==> src/rtl/mem_bus_ctrl.sv <==
// Memory-access sequencer: turns controller read/write intent into a req/ack bus transaction.
// Latency: bus_req one cycle after the request; done and rdata one cycle after bus_ack.
// Backpressure: stall holds the controller until RESP; no new request is taken during REQ/RESP.
// Optional feature: MEMIF_TIMEOUT_EN aborts a hung REQ after TIMEOUT cycles and sets sticky bus_err.
module mem_bus_ctrl #(
    parameter int ADDR_W  = 32,
    parameter int DATA_W  = 32,
    parameter int TIMEOUT = 15
) (
    input  logic              clk,
    input  logic              reset,
    input  logic              mem_rd,
    input  logic              mem_wr,
    input  logic [ADDR_W-1:0] mem_addr,
    input  logic [DATA_W-1:0] mem_wdata,
    output logic              stall,
    output logic              done,
    output logic [DATA_W-1:0] rdata,
    output logic              bus_err,
    output logic              bus_req,
    output logic              bus_we,
    output logic [ADDR_W-1:0] bus_addr,
    output logic [DATA_W-1:0] bus_wdata,
    input  logic              bus_ack,
    input  logic [DATA_W-1:0] bus_rdata
);

    typedef enum logic [1:0] {
        IDLE = 2'd0,
        REQ  = 2'd1,
        RESP = 2'd2
    } state_t;

    state_t state;
    state_t state_nxt;
    logic   tmo;

`ifdef MEMIF_TIMEOUT_EN
    localparam int CNT_W = (TIMEOUT > 0) ? $clog2(TIMEOUT + 1) : 1;
    localparam logic [CNT_W-1:0] CNT_MAX = CNT_W'(TIMEOUT);

    logic [CNT_W-1:0] cnt;

    // An ack in the limit cycle wins over the abort.
    assign tmo = (state == REQ) && !bus_ack && (cnt == CNT_MAX);

    // Count unacknowledged REQ cycles; cleared whenever REQ is left or not active, saturating.
    always_ff @(posedge clk) begin
        if (reset) begin
            cnt <= '0;
        end else if (state != REQ || bus_ack || tmo) begin
            cnt <= '0;
        end else if (cnt != CNT_MAX) begin
            cnt <= cnt + 1'b1;
        end
    end

    // Sticky error flag, only cleared by reset.
    always_ff @(posedge clk) begin
        if (reset) begin
            bus_err <= 1'b0;
        end else if (tmo) begin
            bus_err <= 1'b1;
        end
    end
`else
    assign tmo     = 1'b0;
    assign bus_err = 1'b0;
`endif

    // State register.
    always_ff @(posedge clk) begin
        if (reset) begin
            state <= IDLE;
        end else begin
            state <= state_nxt;
        end
    end

    // Next-state decode; RESP always returns to IDLE so a held request is not re-accepted.
    always_comb begin
        state_nxt = state;
        case (state)
            IDLE:    if (mem_rd || mem_wr) state_nxt = REQ;
            REQ:     if (bus_ack || tmo)   state_nxt = RESP;
            RESP:    state_nxt = IDLE;
            default: state_nxt = IDLE;
        endcase
    end

    // Bus and completion outputs decoded from the state register, so reset drops bus_req at once.
    always_comb begin
        bus_req = (state == REQ);
        done    = (state == RESP);
        stall   = (mem_rd || mem_wr) && (state != RESP);
    end

    // Capture the access in IDLE, keep it stable through REQ, and register read data on ack.
    always_ff @(posedge clk) begin
        if (reset) begin
            bus_addr  <= '0;
            bus_wdata <= '0;
            bus_we    <= 1'b0;
            rdata     <= '0;
        end else begin
            if (state == IDLE && (mem_rd || mem_wr)) begin
                bus_addr  <= mem_addr;
                bus_wdata <= mem_wdata;
                bus_we    <= mem_wr;
            end
            if (state == REQ && !bus_we) begin
                if (bus_ack) begin
                    rdata <= bus_rdata;
                end else if (tmo) begin
                    rdata <= '0;
                end
            end
        end
    end

endmodule
==> config.mk <==
export PLATFORM = ihp-sg13g2
export DESIGN_NAME = mem_bus_ctrl
export DESIGN_NICKNAME = d
export VERILOG_FILES = /design/src/rtl/mem_bus_ctrl.sv
export SDC_FILE = /design/constraint.sdc
export NUM_CORES = 1
export LEC_CHECK = 0
export ABC_AREA = 1
export BUFFER_PORTS_ARGS = -buffer_cell sg13g2_buf_2
export CAP_MARGIN = 20
export CORE_MARGIN = 22
export CORE_UTILIZATION = 51
export DETAILED_ROUTE_END_ITERATION = 10
export GPL_TIMING_DRIVEN = 0
export PLACE_DENSITY = 0.82
export SYNTH_ARGS = -nofsm -noshare
export SYNTH_HDL_FRONTEND = slang
export SYNTH_SLANG_ARGS = --single-unit
==> constraint.sdc <==
create_clock -name clk -period 0.9 [get_ports clk]
set_input_delay 0.045 -clock clk [delete_from_list [all_inputs] [get_ports clk]]
set_output_delay 0.045 -clock clk [all_outputs]
set_load 0.01 [all_outputs]
Word level (Yosys, flattened, before mapping)
Index checks and enable logic that the tools add are counted.

cells by class
  reductions and logical operators = 8
  mux-type cells = 4
  equal/unequal tests = 5

operator list
  cell                                                                      count
  32-bit 2-to-1 mux                                                         1
  2-bit 2-to-1 mux                                                          2
  2-bit inequality test (second input constant)                             2
  2-bit one-hot mux with 2 select lines                                     1
  2-bit AND reduction                                                       2
  1-bit logical AND                                                         3
  2-bit by 1-bit == test with 1-bit output (second input constant)          1
  2-bit == test (second input constant)                                     1
  2-bit logical NOT                                                         1
  2-bit by 1-bit inequality test with 1-bit output (second input constant)  1
  1-bit logical NOT                                                         1
  1-bit logical OR                                                          1

storage, ports and cells
  input bits = 101
  flip-flop bits (word level) = 99
  word-level logic and storage cells = 22

Longest topological paths before layout
Gate-level depths: netlist of run 1.

  depth after elaboration = 3
  mapped depth = 8
  depth with buffers taken out = 6

Worst setup path before layout of run 1
OpenSTA, ideal clock, no wires.

  path type = reg2reg
  start point = register state[0]
  end point = register rdata[24]
  data arrival time = 0.728 ns
  slack = 0.052 ns
  stages on the path, launching flop included = 9
  buffers on the path = 3
  library setup time = 0.119 ns
  period minus slack after synthesis = 0.848 ns
  path through = dfrbpq_1 -> inv_2 -> nor2_1 -> buf_4 -> and2_1 -> buf_8 -> buf_16 -> nor2_2 -> nor2_2

on the way
  cells in the longest elaborated chain, start to end = 3

RTL lines
  item                                      line  source
  start: declaration                        34    state_t state;
  start signal: assignment                  76    state <= state_nxt;
  2-bit by 1-bit == test with 1-bit output  111   if (state == REQ && !bus_we) begin
  1-bit logical AND                         111
  2-bit AND reduction (no line)             -
  end signal: assignment                    113   rdata <= bus_rdata;
  end: declaration                          18    output logic [DATA_W-1:0] rdata,

No other way between the ends.
A chain may end at the register's enable or synchronous reset.

Worst setup path after layout of run 1
  start point = register state[0]
  end point = register rdata[11]

The elaborated chain is that of the path after synthesis.

==> results of run 1 <==
## repair_timing
action                     in CTS  in global routing
setup buffers                  14                 13
hold endpoints to repair       99                  0
hold buffers                   99                  0
gates resized for setup        90                 72
pin swaps                      45                 38
setup endpoints to repair      95                 92
## worst max-delay path, cell delays in order (launching register included)
cell and delay, ns:
dfrbpq_2 0.21, inv_2 0.05, nor2_2 0.07, buf_8 0.09, and2_2 0.11, buf_8 0.09
buf_16 0.08, buf_16 0.07, nor2_2 0.03, nor2_2 0.06
## final cells by class
| type | instances | area share [%] |
|---|---|---|
| Sequential cell | 99 | 31.0 |
| Clock inverter | 13 | 0.452 |
| Tie cell | 100 | 4.63 |
| Inverter | 102 | 3.60 |
| Multi-Input combinational cell | 398 | 22.1 |
| Clock buffer | 17 | 2.50 |
| Timing Repair Buffer | 362 | 29.8 |
| Buffer | 41 | 5.90 |
## power breakdown
part	internal, W	total, W	switching (W)
sequential	0.00644	0.00661	0.000168
combinational	0.00152	0.00271	0.00119
clock	0.00139	0.00257	0.00119
total	0.00934	0.0119	0.00255
## metal layers
metal	track usage, %	wire length (um)	vias to the layer above
Metal1	-	-	2875
Metal4	1.42	2620	2
Metal5	0	5	-
Metal3	15.4	11100	310
Metal2	32.8	16700	2725
## kinds of logic after synthesis
logic type	synth area share (%)
simple gates	35.5
buf+inv	11.8
flops	52.3
other cells	0.157
compound gates	0.196
## state kept, by name, summed over array words and instances (netlist names)
register,flops
bus_addr,32
bus_wdata,32
bus_we,1
rdata,32
state,2
## metrics by stage
step	instances	power, W	area [um2]
3_5_place_dp	981	0.00827	12100
6_report	1132	0.0119	15700
3_3_place_gp	941	0.00816	11800
5_1_grt	1132	0.0123	15700
2_1_floorplan	741	0.00752	9980
4_1_cts	1121	0.0114	15000
## worst max-delay path by stage
stage,start,end,slack (ns),cells past startpoint
after global placement,state[0],rdata[15],-0.0002,8
final,state[0],rdata[11],-0.09,9
after detailed placement,state[1],bus_wdata[17],-0.39,8
after CTS,state[0],rdata[17],-0.04,9
after global routing,state[0],rdata[17],-0.14,9
after floorplan,state[0],rdata[24],0.05,8
## synthesized netlist by cell type (all sizes together)
library cell | count | area (um2)
nor2 | 195 | 1640
inv | 102 | 564
nand2 | 101 | 740
dfrbpq | 99 | 4850
nand3 | 96 | 871
buf | 42 | 533
a21oi | 2 | 18.1
nor2b | 2 | 18.1
and2 | 1 | 9.07
nor4 | 1 | 10.9
tiehi | 1 | 7.26
tielo | 1 | 7.26
==> metrics.cfg, run 1 <==
[detailed_routing]
vias=5912
wl_per_cell_um=26.8
ant_nets=0
drt_wl_total_um=30300
first_iter_violations=357
dr.pass1.iters=5
viasPerCell=5.22
drc_errors=0

[synthesis]
netlist_area_mm2=0.00927
ys_seq_area_share_pct=52.3
synth_seq_cells=99
synth_area_per_cell_um2=14.4
yosys_warnings=1
synthCells=643
synth.distinct_cells=20

[power_and_ir_drop]
powerDensity_mw_per_mm2=759
leakage_nw=318
vdd_drop_max_mv=8.33

[final_layout]
seq_area_mm2=0.00486
layout_commonest_cell=buf_2
area_growth_pct=69.0
multi_input_area_mm2=0.00346
layout_common_cells=buf_2, inv_1, tiehi, dlygate4sd3_1, nor2_2
nFillCells=518
drive_gt1_share_pct=34.5
fin_util_pct=88.1
antenna_cells=0
layout.nets=1222

[critical_path]
worstPathMaxFanout=8
reg2reg_depth=9
cp-end-kind=register
reg2reg_to=rdata[11]
reg2reg_slack_ns=-0.09
critPathLaunchType=register
crit_type=reg2reg
worst-endpoint-arrival_ns=1.20
cp.required_ns=1.11
rr_startpoint=state[0]

[clock_tree]
cts_buffers=17
clock_latency_ns=0.33
path_clk_slew_ns=0.04
htree_levels=4
cts_tree=done
cts_root_buf=buf_4
clockBufferDepth=2
cts.sinks=99

[place]
dpl_worst_slack_ns=-0.388
port_buffers=200
hpwl_um=18200
gp_congestion=0.595

[floorplan]
core.rowCount=35
core_mm2=0.0178
die-area_mm2=0.0320
fp.dieW_um=179
start_util_pct=52.1
fp.dieH_um=179
ioPinCount=202
tap_cells=0

[sta]
drv_fanout=1
max_freq_mhz=1010
max_slew_margin_pct=91.4
slew_violations=0
worstMarginPinSlew_ns=0.217
period_minus_slack_ns=0.987
hold_viol_final=0
setup_ws_ns=-0.0872
period_share_pct=110
fin_setup_tns_ns=-2.90
rsz0062_at_grt=true
skew_ns=0.00298
setup_viol=80
hold_ws_ns=0.0358

[global_routing]
grt_pass1_wl_um=41400
grt_overflow=0
antenna_found_initial=0
grt_usage_pct=11.8
grt_max_degree=17
grt_pass1_vias=5657

[hold_path]
hold_end=bus_addr[0]
holdCritPathClass=in2reg
hold_depth=5
min-delay-start=reset

[outcome]
violations=max-fanout violations, negative setup slack
status=finished with violations

[run]
drv_cap=0

(Power assumes the default switching activity.)
==> run 2, diff against run 1 <==
Settings changed: HOLD_SLACK_MARGIN set to 0.1, PLACE_DENSITY 0.82 to 0.91.
==> run 2 against run 1 <==
- the run still ends with max-fanout violations, negative setup slack unresolved
- sequential share of layout area down 0.051 points
- clock skew up 0.0032 ns
- combinational power increased by 2%
- power up 0.83%
- sequential power about the same
- critical endpoint is now bus_wdata[28]
==> metrics.cfg, run 2 (synthesis gave the netlist of run 1 again) <==
[outcome]
status=finished with violations
violations=max-fanout violations, negative setup slack

[sta]
period_minus_slack_ns=1.03  ; +0.0446 ns
fin_setup_tns_ns=-5.62  ; -2.72 ns
rsz0062_at_grt=true
slew_violations=0  ; unchanged
period_share_pct=115  ; +5.0 points
worstMarginPinSlew_ns=0.212  ; -0.00436 ns
max_slew_margin_pct=91.5  ; +0.17 points
max_freq_mhz=969  ; -4.3%
hold_ws_ns=0.181  ; +0.146 ns
skew_ns=0.00623  ; +0.00325 ns
setup_viol=95  ; +19%
setup_ws_ns=-0.132  ; -0.0446 ns
hold_viol_final=0  ; unchanged
drv_fanout=1  ; unchanged

[global_routing]
antenna_found_initial=0  ; unchanged
grt_pass1_wl_um=44000  ; +6.3%
grt_pass1_vias=5811  ; +2.7%
grt_max_degree=17  ; unchanged
grt_usage_pct=12.7  ; +0.92 points
grt_overflow=0  ; unchanged

[detailed_routing]
first_iter_violations=510  ; +43%
ant_nets=0  ; unchanged
drt_wl_total_um=34700  ; +15%
viasPerCell=5.62  ; +7.7%
dr.pass1.iters=5  ; unchanged
vias=6427  ; +8.7%
drc_errors=0  ; unchanged
wl_per_cell_um=30.4  ; +13%

[critical_path]
worstPathMaxFanout=8  ; unchanged
reg2reg_slack_ns=-0.13  ; -0.04 ns
cp-end-kind=register
crit_chain=nor2_2, buf_8, buf_16, buf_16, buf_16, nand3_1, nand2_1, nor2_2
critPathLaunchType=register
crit_path_max_incr_delay_ns=0.20  ; about the same
worst-endpoint-arrival_ns=1.25  ; +0.05 ns
cp.required_ns=1.12  ; about the same
cpMostUsedCell=buf_16
crit_family=simple AND/OR/NAND/NOR gates
crit_type=reg2reg
timing.critical_path.buf_inv=4  ; -1
crit_path_top_delay_cell=dfrbpq_2

[place]
hpwl_um=18800  ; +3.1%
port_buffers=200  ; unchanged
gp_congestion=0.558  ; -6.2%
dp.cells=981  ; unchanged

[final_layout]
area_growth_pct=69.2
drive_gt1_share_pct=33.8  ; -0.77 points
nFillCells=487  ; -6.0%
antenna_cells=0  ; unchanged
layout_commonest_cell=buf_2
finalNonFillerCells=1143  ; +0.97%
top_regs=bus_addr (32), bus_wdata (32), rdata (32)
layout_common_cells=buf_2, inv_1, nor2_1
layout.nets=1233  ; +0.90%

[power_and_ir_drop]
leakage_nw=321  ; +0.73%
powerDensity_mw_per_mm2=764  ; +0.70%
vdd_drop_max_mv=18.3  ; +120%

[clock_tree]
cts_buffers=17  ; unchanged
cts_tree=done
cts_root_buf=buf_4
clockBufferDepth=2  ; unchanged
htree_levels=4  ; unchanged
clock_latency_ns=0.34  ; about the same
cts.sinks=99  ; unchanged
path_clk_slew_ns=0.04  ; about the same

[floorplan]
die-area_mm2=0.0320  ; unchanged
tap_cells=0  ; unchanged
core.rowCount=35  ; unchanged
ioPinCount=202  ; unchanged
fp.dieH_um=179  ; unchanged
start_util_pct=52.1  ; unchanged
fp.dieW_um=179  ; unchanged
core_mm2=0.0178  ; unchanged

[run]
drv_cap=0  ; unchanged

[hold_path]
holdCritPathClass=in2reg

[run 2: cell count changes in the layout (fill, tap and decap cells not counted), sizes merged]
cell,before,now
buf,321,328
dlygate4sd2,0,1
dlygate4sd3,99,102
[run 2: metal layers]
layer / GRT usage [%] / up-vias / wire length (um)
Metal5: 0 / - / 35
Metal4: 2.63 / 7 / 4850
Metal3: 15.0 / 502 / 11700
Metal2: 36.3 / 3022 / 18200
Metal1: - / 2896 / -
[run 2: final cells by class]
cell class	count	area, um2	area share (%)
tie	100	726	4.63
buffer	41	909	5.80
inverter	102	564	3.60
sequential	99	4850	30.9
clock inverter	13	70.8	0.451
timing repair buffer	373	4730	30.2
clock buffer	17	392	2.50
multi-input combinational	398	3440	21.9
[run 2: report_power, final]
group / total [W] / switching [W] / internal, W
Sequential: 0.00662 / 0.000177 / 0.00644
Combinational: 0.00277 / 0.00127 / 0.00149
Clock: 0.00261 / 0.00122 / 0.00139
[run 2: tightest hold or removal path, cell delays in order]
cell and delay, ns:
buf_2 0.06, inv_1 0.04, nand2_2 0.06, buf_1 0.12, nand3_1 0.08, nand2_1 0.04, nor2_1 0.03
[run 2: metrics by stage]
step / util [%] / setup WS [ns] / cell area, um2 / total power (W)
2_1_floorplan: - / 0.0521 / 9980 / 0.00752
3_3_place_gp: 66.3 / -0.00305 / 11800 / 0.00815
3_5_place_dp: 68.0 / -0.404 / 12100 / 0.00828
4_1_cts: 85.6 / -0.0499 / 15200 / 0.0115
5_1_grt: 88.2 / -0.181 / 15700 / 0.0123
6_report: 88.2 / -0.132 / 15700 / 0.0120
[run 2: final timing paths]
kind / from / end / cells past startpoint
max: state[1] / bus_wdata[28] / 8
max reg2reg: state[1] / bus_wdata[28] / 8
min reg2reg: rdata[13] / rdata[13] / 2
min: mem_rd / bus_wdata[3] / 7
[run 2: what timing repair did]
item	in CTS	in global routing
hold buffers	103	0
resized for setup	97	56
endpoints found under the setup margin	96	98
pin swaps	44	26
hold endpoints to repair	99	0
setup buffers	23	13
==> run 3, diff against run 2 <==
Settings changed: MAX_ROUTING_LAYER set to Metal4, SETUP_SLACK_MARGIN set to 0.3.
==> run 3 against run 2 <==
- the flow now stops in global routing (5_1_grt)
- area after synthesis unchanged
- synthesized cell count unchanged
==> metrics.cfg, run 3 <==
[clock_tree]
clockBufferDepth=2  ; unchanged
cts_buffers=17  ; unchanged
cts.sinks=99  ; unchanged
cts_root_buf=buf_4
htree_levels=4  ; unchanged

[synthesis]
netlist_area_mm2=0.00927  ; unchanged
yosysTopAreaCell=dfrbpq_1
yosys_warnings=1  ; unchanged
synth_area_leaders=dfrbpq_1, nor2_1, nand3_1
synth_seq_cells=99  ; unchanged
synth_most_common_cell=nor2_1
ys_top_cells_by_count=nor2_1, dfrbpq_1, inv_1, nand2_1, nand3_1
synth.distinct_cells=20  ; unchanged
ys.flop_type=dfrbpq_1
synthCells=643  ; unchanged
synth_area_per_cell_um2=14.4  ; unchanged
ys_seq_area_share_pct=52.3  ; unchanged
yosysTopAreaCellShare_pct=52.3  ; unchanged

[sta]
crit_endpoint=bus_wdata[18]$_SDFFE_PP0P_/D
worst_endpoint_kind=register input

[floorplan]
core.rowCount=35  ; unchanged
start_util_pct=52.1  ; unchanged
fp.dieH_um=179  ; unchanged
ioPinCount=202  ; unchanged
fp.dieW_um=179  ; unchanged

[outcome]
first-error=[ERROR DPL-0038] Utilization greater than 100%, impossible to legalize
lastStage=global routing (5_1_grt)
status=did not finish

[place]
port_buffers=200  ; unchanged
gp_congestion=0.724  ; +30%
hpwl_um=18800  ; -0.22%

[global_routing]
grt_max_degree=17

==> run 3: cell counts after synthesis <==
No cell type changed its count.
==> run 3: logic make-up after synthesis <==
group | Yosys count | share of synthesized area (%)
AND/OR/NAND/NOR | 396 | 35.5
buffers and inverters | 144 | 11.8
flip-flops | 99 | 52.3
AO/OA/AOI/OAI | 2 | 0.196
other | 2 | 0.157
==> run 3: through the flow <==
stage	cells	cell area [um2]	worst slack [ns]	TNS, ns
after detailed placement	981	12400	-0.594	-37.31
after CTS	1206	16500	-0.0799	-3.16
after global placement	941	12200	0.0461	0
after floorplan	741	10300	0.101	0
==> run 3: what timing repair did <==
action                     4_1_cts
setup endpoints to repair      198
gates resized for setup        157
hold buffers                   101
hold endpoints to repair        99
setup buffers                   94
pin swaps                       27
gates cloned                     0
==> run 4, diff against run 3 <==
Settings changed: CORE_UTILIZATION 51 to 40, HOLD_SLACK_MARGIN 0.1 to unset, MAX_ROUTING_LAYER Metal4 to unset, PLACE_DENSITY 0.91 to unset, PLACE_DENSITY_LB_ADDON set to 0.15, SETUP_SLACK_MARGIN 0.3 to unset.
==> run 4 against run 3 <==
- the flow now finishes, with violations (max-fanout violations, negative setup slack)
==> metrics.cfg, run 4 (synthesis gave the netlist of run 1 again) <==
[run]
drv_cap=0

[outcome]
violations=max-fanout violations, negative setup slack
status=finished with violations

[critical_path]
rr_startpoint=state[0]
worst-endpoint-arrival_ns=1.09
critPathLaunchType=register
crit_type=reg2reg
cp.required_ns=1.08
crit_start=state[0]
cp-end-kind=register
worstPathMaxFanout=8

[global_routing]
grtUsagemetal2_pct=21.7
grt_usage_pct=8.49
metal3_usage_pct=13.2
grt_pass1_vias=5256
grt_pass1_wl_um=36500
antenna_found_initial=0
metal4_usage_pct=0
grt_max_degree=17
grt.busiest_layer=Metal2
grt_overflow=0

[sta]
setup_viol=28
hold_viol_final=0
skew_ns=0.00487
drv_fanout=1
period_share_pct=102
setup_ws_ns=-0.0190
worstMarginPinSlew_ns=0.186
period_minus_slack_ns=0.919
slew_violations=0
rsz0062_at_grt=true
max_freq_mhz=1090
hold_ws_ns=0.0121
max_slew_margin_pct=92.6

[detailed_routing]
ant_nets=0
viasPerCell=4.52
dr.pass1.iters=4
first_iter_violations=199
drt_wl_total_um=24200
vias=4926
wl_per_cell_um=22.2
drc_errors=0

[final_layout]
antenna_cells=0
layout.nets=1179
nFillCells=1153
finalNonFillerCells=1089
drive_gt1_share_pct=34.9
layout_common_cells=buf_2, inv_1, nor2_1
layout_commonest_cell=buf_2
area_growth_pct=62.8
top_regs=bus_addr (32), bus_wdata (32), rdata (32)

[clock_tree]
clock_latency_ns=0.30
cts.sinks=99  ; unchanged
path_clk_slew_ns=0.03
htree_levels=4  ; unchanged
cts_buffers=17  ; unchanged
cts_tree=done
cts_root_buf=buf_8
clockBufferDepth=2  ; unchanged

[place]
dp.cells=981  ; unchanged
hpwl_um=18200  ; -2.9%
gp_congestion=0.591  ; -18%
port_buffers=200  ; unchanged

[floorplan]
die-area_mm2=0.0385
fp.dieW_um=196  ; +9.7%
core_mm2=0.0229
tap_cells=0
start_util_pct=40.4  ; -12 points
core.rowCount=40  ; +14%
fp.dieH_um=196  ; +9.7%
ioPinCount=202  ; unchanged

[power_and_ir_drop]
leakage_nw=626
vdd_drop_max_mv=13.0
powerDensity_mw_per_mm2=862

[hold_path]
holdCritPathClass=in2reg
min-delay-start=mem_addr[27]

## run 4: layout make-up
cell class,count,area [um2],area share (%)
Sequential cell,99,4850,32.2
Inverter,102,564,3.74
Multi-Input combinational cell,398,3430,22.7
Clock inverter,13,70.8,0.469
Buffer,41,836,5.54
Tie cell,100,726,4.81
Timing Repair Buffer,319,3870,25.6
Clock buffer,17,749,4.96
## run 4: path summary, 6_finish.rpt
check | slack (ns) | cells past startpoint | to
max | -0.02 | 9 | rdata[16]
min | 0.01 | 5 | bus_addr[27]
max reg2reg | -0.02 | 9 | rdata[16]
min reg2reg | 0.30 | 2 | bus_wdata[29]
## run 4: repair_timing
action | CTS | global route
endpoints found under the setup margin | 95 | 85
setup buffers | 18 | 4
hold buffers | 62 | 1
hold endpoints to repair | 62 | 1
pin swaps | 40 | 50
resized for setup | 92 | 47
## run 4: power breakdown
group	switching [W]	internal (W)
registers	0.000146	0.00645
logic	0.00103	0.00131
clock network	0.00136	0.00270
total	0.00254	0.0105
## run 4: critical path: stages, from the launching register on
cell and delay (ns):
dfrbpq_2 0.20, inv_2 0.04, nor2_2 0.06, buf_8 0.09
and2_1 0.10, buf_8 0.10, buf_16 0.07, buf_16 0.07
nor2_2 0.03, nor2_2 0.05
## run 4: routing by layer
metal	wire length, um	vias up
Metal4	443	0
Metal1	-	2790
Metal5	0	-
Metal3	10300	59
Metal2	13500	2077
## run 4: through the flow
step | power, W | util (%) | area (um2) | worst slack [ns] | TNS (ns)
2_1_floorplan | 0.00752 | - | 9980 | 0.0521 | 0
6_report | 0.0130 | 65.8 | 15100 | -0.0190 | -0.186
3_5_place_dp | 0.00828 | 52.7 | 12100 | -0.468 | -30.11
4_1_cts | 0.0130 | 64.5 | 14800 | -0.0299 | -0.598
5_1_grt | 0.0135 | 65.8 | 15100 | -0.0680 | -3.41
3_3_place_gp | 0.00819 | 51.4 | 11800 | -0.0105 | -0.0548
